$ cat src/rtl/fetch_queue_if.sv
// Fetch/decode boundary bundle for fetch_queue.
// The master modport is the queue; the slave modport is the environment
// (execute-stage redirect, decode stall, instruction memory).
// Handshake: a word moves from fetch into the queue whenever ImemReqF is 1,
// and leaves the queue whenever ValidD && !StallD.
interface fetch_queue_if #(
   parameter int XLEN  = 32,
   parameter int DEPTH = 4
);
   logic                       PCSrcE;
   logic [XLEN-1:0]            PCTargetE;
   logic                       StallD;
   logic [XLEN-1:0]            ImemAddrF;
   logic                       ImemReqF;
   logic [XLEN-1:0]            ImemRdataF;
   logic [XLEN-1:0]            InstrD;
   logic [XLEN-1:0]            PCD;
   logic [XLEN-1:0]            PCPlus4D;
   logic                       ValidD;
   logic [$clog2(DEPTH):0]     CountQ;

   modport master (
      input  PCSrcE, PCTargetE, StallD, ImemRdataF,
      output ImemAddrF, ImemReqF, InstrD, PCD, PCPlus4D, ValidD, CountQ
   );

   modport slave (
      output PCSrcE, PCTargetE, StallD, ImemRdataF,
      input  ImemAddrF, ImemReqF, InstrD, PCD, PCPlus4D, ValidD, CountQ
   );
endinterface

$ cat src/rtl/fetch_queue.sv
// Instruction fetch queue: PC generator feeding a circular buffer of
// {PC, instruction} entries, presented first-word fall-through to decode.
// A redirect flushes the queue and reloads the PC (word aligned); reset has
// priority over redirect.
// Optional macro FETCHQ_BYPASS_EN: when the queue is empty and decode is
// accepting, the freshly fetched word goes straight to decode in the same
// cycle instead of being written into the queue.
module fetch_queue #(
   parameter int              XLEN     = 32,
   parameter int              DEPTH    = 4,
   parameter logic [XLEN-1:0] RESET_PC = '0
) (
   input  logic clk,
   input  logic reset,
   fetch_queue_if.master bus
);
   localparam int PW = $clog2(DEPTH);
   localparam int CW = PW + 1;
   localparam logic [XLEN-1:0] NOP = XLEN'(32'h0000_0013);

   logic [XLEN-1:0] pc_f;
   logic [PW-1:0]   wr_ptr;
   logic [PW-1:0]   rd_ptr;
   logic [CW-1:0]   count;
   logic [XLEN-1:0] pc_mem    [DEPTH];
   logic [XLEN-1:0] instr_mem [DEPTH];

   logic full;
   logic empty;
   logic req;
   logic bypass;
   logic push;
   logic pop;

   assign full  = (count == CW'(DEPTH));
   assign empty = (count == '0);
   // A pop freeing a slot does not open the queue for a push in the same cycle.
   assign req   = !reset && !full && !bus.PCSrcE;

`ifdef FETCHQ_BYPASS_EN
   assign bypass = req && empty && !bus.StallD;
`else
   assign bypass = 1'b0;
`endif

   assign push = req && !bypass;
   assign pop  = !reset && !empty && !bus.StallD && !bus.PCSrcE;

   // Decode-side view: head entry, bypassed word, or NOP when nothing is valid.
   always_comb begin
      bus.ImemAddrF = pc_f;
      bus.ImemReqF  = req;
      bus.CountQ    = reset ? '0 : count;
      bus.ValidD    = !reset && (!empty || bypass);
      bus.InstrD    = NOP;
      bus.PCD       = '0;
      if (!reset && !empty) begin
         bus.InstrD = instr_mem[rd_ptr];
         bus.PCD    = pc_mem[rd_ptr];
      end else if (bypass) begin
         bus.InstrD = bus.ImemRdataF;
         bus.PCD    = pc_f;
      end
      bus.PCPlus4D = bus.PCD + XLEN'(4);
   end

   // Entry storage: written at the write pointer on every push; no reset needed.
   always_ff @(posedge clk) begin
      if (push) begin
         pc_mem[wr_ptr]    <= pc_f;
         instr_mem[wr_ptr] <= bus.ImemRdataF;
      end
   end

   // Fetch PC, pointers and occupancy: reset, then redirect, then push/pop.
   always_ff @(posedge clk) begin
      if (reset) begin
         pc_f   <= RESET_PC;
         wr_ptr <= '0;
         rd_ptr <= '0;
         count  <= '0;
      end else if (bus.PCSrcE) begin
         pc_f   <= bus.PCTargetE & ~XLEN'(3);
         wr_ptr <= '0;
         rd_ptr <= '0;
         count  <= '0;
      end else begin
         if (push || bypass) pc_f   <= pc_f + XLEN'(4);
         if (push)           wr_ptr <= wr_ptr + PW'(1);
         if (pop)            rd_ptr <= rd_ptr + PW'(1);
         if (push && !pop)
            count <= count + CW'(1);
         else if (pop && !push)
            count <= count - CW'(1);
      end
   end
endmodule
$ cat src/flat_wrapper.sv
// flat-port wrapper written by rule: the top's interface ports become plain ports
module fetch_queue_flat 
#(
   parameter int              XLEN     = 32,
   parameter int              DEPTH    = 4,
   parameter logic [XLEN-1:0] RESET_PC = '0
)
  (clk, reset, bus_PCSrcE, bus_PCTargetE, bus_StallD, bus_ImemRdataF, bus_ImemAddrF, bus_ImemReqF, bus_InstrD, bus_PCD, bus_PCPlus4D, bus_ValidD, bus_CountQ);
  fetch_queue_if #(.XLEN(XLEN), .DEPTH(DEPTH)) bus_i ();
  input  logic clk;
  input  logic reset;
  input wire logic [$bits(bus_i.PCSrcE)-1:0] bus_PCSrcE;
  input wire logic [$bits(bus_i.PCTargetE)-1:0] bus_PCTargetE;
  input wire logic [$bits(bus_i.StallD)-1:0] bus_StallD;
  input wire logic [$bits(bus_i.ImemRdataF)-1:0] bus_ImemRdataF;
  output wire logic [$bits(bus_i.ImemAddrF)-1:0] bus_ImemAddrF;
  output wire logic [$bits(bus_i.ImemReqF)-1:0] bus_ImemReqF;
  output wire logic [$bits(bus_i.InstrD)-1:0] bus_InstrD;
  output wire logic [$bits(bus_i.PCD)-1:0] bus_PCD;
  output wire logic [$bits(bus_i.PCPlus4D)-1:0] bus_PCPlus4D;
  output wire logic [$bits(bus_i.ValidD)-1:0] bus_ValidD;
  output wire logic [$bits(bus_i.CountQ)-1:0] bus_CountQ;
  assign bus_i.PCSrcE = bus_PCSrcE;
  assign bus_i.PCTargetE = bus_PCTargetE;
  assign bus_i.StallD = bus_StallD;
  assign bus_i.ImemRdataF = bus_ImemRdataF;
  assign bus_ImemAddrF = bus_i.ImemAddrF;
  assign bus_ImemReqF = bus_i.ImemReqF;
  assign bus_InstrD = bus_i.InstrD;
  assign bus_PCD = bus_i.PCD;
  assign bus_PCPlus4D = bus_i.PCPlus4D;
  assign bus_ValidD = bus_i.ValidD;
  assign bus_CountQ = bus_i.CountQ;
  fetch_queue #(.XLEN(XLEN), .DEPTH(DEPTH), .RESET_PC(RESET_PC)) u_core (.clk(clk), .reset(reset), .bus(bus_i));
endmodule
$ cat config.mk
export PLATFORM = asap7
export DESIGN_NAME = fetch_queue_flat
export DESIGN_NICKNAME = d
export VERILOG_FILES = /design/src/rtl/fetch_queue_if.sv /design/src/rtl/fetch_queue.sv /design/src/flat_wrapper.sv
export SDC_FILE = /design/constraint.sdc
export NUM_CORES = 1
export LEC_CHECK = 0
export BUFFER_PORTS_ARGS = -buffer_cell BUFx2_ASAP7_75t_R
export CORE_MARGIN = 1.5
export CORE_UTILIZATION = 50
export CORNER = WC
export DETAILED_ROUTE_END_ITERATION = 10
export PLACE_DENSITY = 0.72
export SLEW_MARGIN = 20
export SYNTH_ARGS = -nofsm -noshare
export SYNTH_HDL_FRONTEND = slang
export SYNTH_SLANG_ARGS = --single-unit
$ cat constraint.sdc
# times in ps, capacitances in fF
create_clock -name clk -period 1500 [get_ports clk]
set_input_delay 375 -clock clk [delete_from_list [all_inputs] [get_ports clk]]
set_output_delay 375 -clock clk [all_outputs]
set_load 10 [all_outputs]
==> flow_summary.json, run 1 <==
{
  "cts_num_sinks": 287,
  "vias": 14600,
  "fp.dieW_um": 23.4,
  "initial_core_util_pct": 50.6,
  "cts-root-buf": "BUFx4",
  "synth_warnings": 1,
  "finalWirelength_mm": 4.54,
  "whs_path_depth": 2,
  "yosysSeqAreaShare_pct": 40.0,
  "path_max_fanout": 40,
  "clk_latency_ps": 138,
  "synth-main-ff-cell": "DFFHQNx1",
  "fin_setup_tns_ps": 0,
  "ant_nets": 0,
  "cts_tree": "done",
  "dpl_worst_slack_ps": 119,
  "postLayoutSetupSlackWorst_ps": 106,
  "grt_first_pass_wirelength_mm": 7.07,
  "syn_area_per_cell_um2": 0.123,
  "drive_gt1_share_pct": 41.2,
  "die_h_um": 23.4,
  "drv_slew": 0,
  "status": "finished, final reports clean",
  "use_m3_pct": 18.7,
  "dieArea_um2": 550,
  "nets": 1881,
  "antenna_cells": 0,
  "max-vdd-ir-drop_v": 0.000757,
  "synthCells": 1701,
  "clock.fmax_ghz": 0.717,
  "ff2ff_setup_slack_ps": 780,
  "slew_headroom_pct": 22.8,
  "grt_max_degree": 108,
  "ios": 201,
  "use_m4_pct": 2.81,
  "rsz0062_at_grt": "false",
  "ys_types": 33,
  "power.leakage_nw": 3090,
  "n_fill_cell": 2211,
  "cts_hold_buf": 0,
  "powerDensity_nw_per_um2": 2090,
  "cap_violations": 0,
  "drc_errors": 0,
  "drt_iter0_markers": 257,
  "dp_hpwl_mm": 3.01,
  "crit_type": "input port to primary output",
  "ys_ff_latch": 287,
  "finalSetupViolations": 0,
  "startpoint_type": "input port",
  "core_um2": 413,
  "grt_pass1_vias": 13400,
  "clk_pin_slew_worst_paths_ps": 22,
  "arrival_ps": 1019,
  "wl_per_cell_um": 2.29,
  "cts.path.max_buffers": 3,
  "async_flop_share_pct": 0,
  "multi_input_area_um2": 106,
  "crit_path_end_kind": "primary output",
  "period_needed_ps": 1394,
  "cp.required_ps": 1125,
  "cts_setup_buffers": 0,
  "regArea_um2": 83.7,
  "syn2layout_area_growth_pct": 9.83,
  "worstMarginPinSlew_ps": 247,
  "dr.pass1.iters": 4,
  "grt_use_m2_pct": 24.1,
  "avgViaCountPerCell": 7.38,
  "post-route-period-util_pct": 92.9,
  "post_cts_resized": 0,
  "finalHoldViolCount": 0,
  "globalRouteTotalUtil_pct": 9.71,
  "port_buffers": 192,
  "syn_area_um2": 209,
  "cts_buffers": 37,
  "placementRows": 75,
  "rr_worst_depth": 10,
  "globalRoute.totalOverflow": 0,
  "place.gp.congestion": 0.539,
  "grt_busiest_layer": "M2",
  "skew_ps": 10.1,
  "cts_max_level": 2,
  "min_path_type": "register to register"
}
[state kept, by name, summed over array words and instances, names as in the netlist, named ones only]
register	flops
u_core.instr_mem	128
u_core.bus.ImemAddrF	30
u_core.count	3
u_core.rd_ptr	2
u_core.pc_mem	120
u_core.wr_ptr	2
[cell usage after synthesis (14+ instances only)]
cell,count,area share [%]
DFFHQNx1,287,40
NAND2x1,248,10
OA21x2,183,8.9
AO21x1,174,7.3
INVx1,166,3.5
BUFx2,144,5.0
OA211x2,124,6.9
AND2x2,110,4.6
NOR2x1,94,3.9
AND3x1,24,1.0
OR3x1,21,0.88
XNOR2x2,20,1.5
OR2x2,15,0.63
OAI21x1,14,0.78
[path summary, 6_finish.rpt]
kind | start | end
setup / recovery | reset | bus_PCPlus4D[27]
hold / removal | u_core.rd_ptr[0] | register
setup reg to reg | u_core.count[1] | u_core.instr_mem[0][9]
hold reg to reg | u_core.rd_ptr[0] | register
[critical path, cell delays in order]
cell	delay (ps)
BUFx2	52
AO21x1	62
INVx4	69
OA21x2	69
AND4x1	74
AND4x1	124
AND4x1	78
OA21x2	37
BUFx2	57
[logic make-up after synthesis]
group                     Yosys count  share of synthesized area, %
and+or+nand+nor                   547                          23.3
other                               1                        0.0209
buffers and inverters             324                          9.14
DFF                               287                          40.0
xor gates and xnor gates           27                          2.07
AOI/OAI and AO/OA                 515                          25.4
[per-layer routing]
metal | wire [µm] | vias up
M7 | 0 | -
M6 | 0 | 0
M4 | 464 | 142
M2 | 1890 | 7892
M5 | 120 | 2
M3 | 2060 | 807
M1 | - | 5791
[power breakdown]
part           switching, W  internal (W)  total, W  leakage [nW]
Sequential        0.0000179      0.000214  0.000233           827
Combinational     0.0000498     0.0000532  0.000105          2110
Clock             0.0000610     0.0000807  0.000142           152
[cell type report]
type | instances | area share (%)
Clock buffer | 58 | 3.66
Timing Repair Buffer | 225 | 8.37
Tap cell | 150 | 1.90
Inverter | 167 | 3.21
Sequential cell | 287 | 36.5
Multi-Input combinational cell | 1089 | 46.3
Tie cell | 6 | 0.114
[layout by cell type, fill, tap and decap left out, drive strengths merged, types with 2 or more instances in the layout]
cell type	count
AND2	110
AND3	24
AND4	10
AND5	3
AO21	174
AO211	4
AO32	3
AOI21	4
BUF	283
DFFHQN	287
INV	167
NAND2	248
NAND3	3
NOR2	94
NOR3	2
OA21	183
OA211	124
OA22	5
OAI21	14
OR2	15
OR3	21
OR4	11
OR5	6
TIELO	6
XNOR2	20
XOR2	7
[metrics by stage]
| stage | area (µm²) | total power [W] | hold WS (ps) | util [%] | std cells |
|---|---|---|---|---|---|
| 3_5_place_dp | 218 | 0.000342 | 96.5 | 52.7 | 1911 |
| 3_3_place_gp | 218 | 0.000341 | 96.4 | 52.7 | 1909 |
| 2_1_floorplan | 209 | 0.000329 | 94.4 | - | 1706 |
| 4_1_cts | 226 | 0.000481 | 92.6 | 54.7 | 1969 |
| 6_report | 230 | 0.000480 | 92.9 | 55.6 | 1982 |
| 5_1_grt | 230 | 0.000494 | 95.6 | 55.6 | 1982 |
Note: power is estimated with default switching activity, not from simulation.
==> run 2, diff against run 1 <==
SLEW_MARGIN = default   (was 20)
clock period = 1491 ps   (was 1500 ps; I/O delays follow)
==> run 2 against run 1 <==
Sequential power barely moved. Die area did not move. Critical path type unchanged. Largest power group unchanged. Global-route usage rose by 0.052 points.
==> flow_summary.json, run 2 (same netlist as run 1, synthesis figures left out) <==
{
  "cts_tree": "done",
  "clock.fmax_ghz": 0.740,
  "die_h_um": 23.4,
  "port_buffers": 192,
  "n_fill_cell": 2222,
  "crit_path_end_kind": "primary output",
  "wl_m4_um": 478,
  "cts-root-buf": "BUFx4",
  "arrival_ps": 979,
  "dieArea_um2": 550,
  "m2_length_mm": 1.87,
  "slew_headroom_pct": 3.45,
  "cts_max_level": 2,
  "finalWirelength_mm": 4.56,
  "core_um2": 413,
  "vias": 14500,
  "drc_errors": 0,
  "clk_latency_ps": 143,
  "drt_iter0_markers": 299,
  "crit_type": "input port to primary output",
  "utilization_pct": 54.9,
  "final_common_cell": "DFFHQNx1",
  "wl_m3_mm": 2.09,
  "worstMarginPinSlew_ps": 309,
  "status": "finished, final reports clean",
  "powerDensity_nw_per_um2": 2150,
  "min_path_type": "register to register",
  "cts_buffers": 37,
  "rsz0062_at_grt": "false",
  "post_cts_resized": 0,
  "globalRouteTotalUtil_pct": 9.76,
  "largest_reg_flops": 128,
  "finalSetupViolations": 0,
  "skew_ps": 13.2,
  "drv_slew": 0,
  "syn2layout_area_growth_pct": 8.52,
  "grt_pass1_vias": 13100,
  "startpoint_type": "input port",
  "whs_path_depth": 2,
  "ios": 201,
  "cts_hold_buf": 0,
  "period_needed_ps": 1352,
  "globalRoute.totalOverflow": 0,
  "cts_num_sinks": 287,
  "nets": 1872,
  "regMostFlops": "u_core.instr_mem",
  "power.leakage_nw": 2980,
  "path_max_fanout": 11,
  "grt_max_degree": 89,
  "power_w": 0.000488,
  "placementRows": 75,
  "initial_core_util_pct": 50.6,
  "wl_per_cell_um": 2.31,
  "holdWs_ps": 97.0,
  "grt_first_pass_wirelength_mm": 7.05,
  "avgViaCountPerCell": 7.33,
  "dr.pass1.iters": 3,
  "clk_pin_slew_worst_paths_ps": 22,
  "drive_gt1_share_pct": 41.0,
  "cts_setup_buffers": 0,
  "cp.required_ps": 1118,
  "post-route-period-util_pct": 90.7,
  "antenna_cells": 0,
  "max-vdd-ir-drop_v": 0.000814,
  "ant_nets": 0,
  "place.gp.congestion": 0.549,
  "cap_violations": 0,
  "fin_setup_tns_ps": 0,
  "finalHoldViolCount": 0,
  "dp_hpwl_mm": 3.09,
  "cts.path.max_buffers": 3,
  "layout_common_cells": "DFFHQNx1 (285), NAND2x1 (248), BUFx2 (220)",
  "fp.dieW_um": 23.4,
  "rr_worst_depth": 8
}
run 2: cell types whose count changed in the layout (fill, tap and decap cells not counted):
cell / delta
BUFx10: +2
BUFx12f: -2
BUFx16f: -6
BUFx2: +3
BUFx24: -1
BUFx3: -1
BUFx4f: -2
BUFx5: +3
BUFx6f: -4
INVx3: +1
run 2: worst paths after layout:
path	from	endpoint	slack, ps
worst max-delay path	reset	bus_PCPlus4D[27]	139
worst min-delay path	u_core.instr_mem[3][18]	u_core.instr_mem[3][18]	97
worst max register to register	u_core.count[1]	u_core.instr_mem[3][2]	841
worst min register to register	u_core.instr_mem[3][18]	u_core.instr_mem[3][18]	97
run 2: final cells by class:
type                    instances  area [µm²]  share of cell area [%]
clock buffers                  59        8.79                    3.87
clock inverters                 1      0.0729                  0.0321
inverters                     167        7.38                    3.25
multi-input cells            1089         106                    46.8
flip-flops and latches        287        83.7                    36.9
well taps                     150        4.37                    1.93
tie cells                       6       0.262                   0.116
repair buffers                216        16.0                    7.07
run 2: through the flow:
step	std cells	setup WS [ps]	area (µm²)
final	1975	139	227
after global routing	1975	120	227
after CTS	1975	143	227
after detailed placement	1915	143	218
after global placement	1915	145	218
after floorplan	1706	272	209
run 2: power breakdown:
group / leakage, nW / internal (W) / switching (W)
Sequential: 827 / 0.000215 / 0.0000180
Combinational: 1990 / 0.0000529 / 0.0000500
Clock: 162 / 0.0000857 / 0.0000627
run 2: routing by layer:
layer	track usage [%]	vias to the layer above	share of wire, %
M7	0	-	0
M6	0	0	0
M5	1.85	0	2.7
M4	3.60	133	10
M3	18.9	792	46
M2	23.4	7785	41
M1	-	5775	-
run 2: worst max-delay path: stages:
cell	delay (ps)
BUFx2	53
AO21x1	63
BUFx2	58
AOI221x1	35
AND4x1	83
AND4x1	127
AND4x1	78
OA21x2	37
BUFx2	57
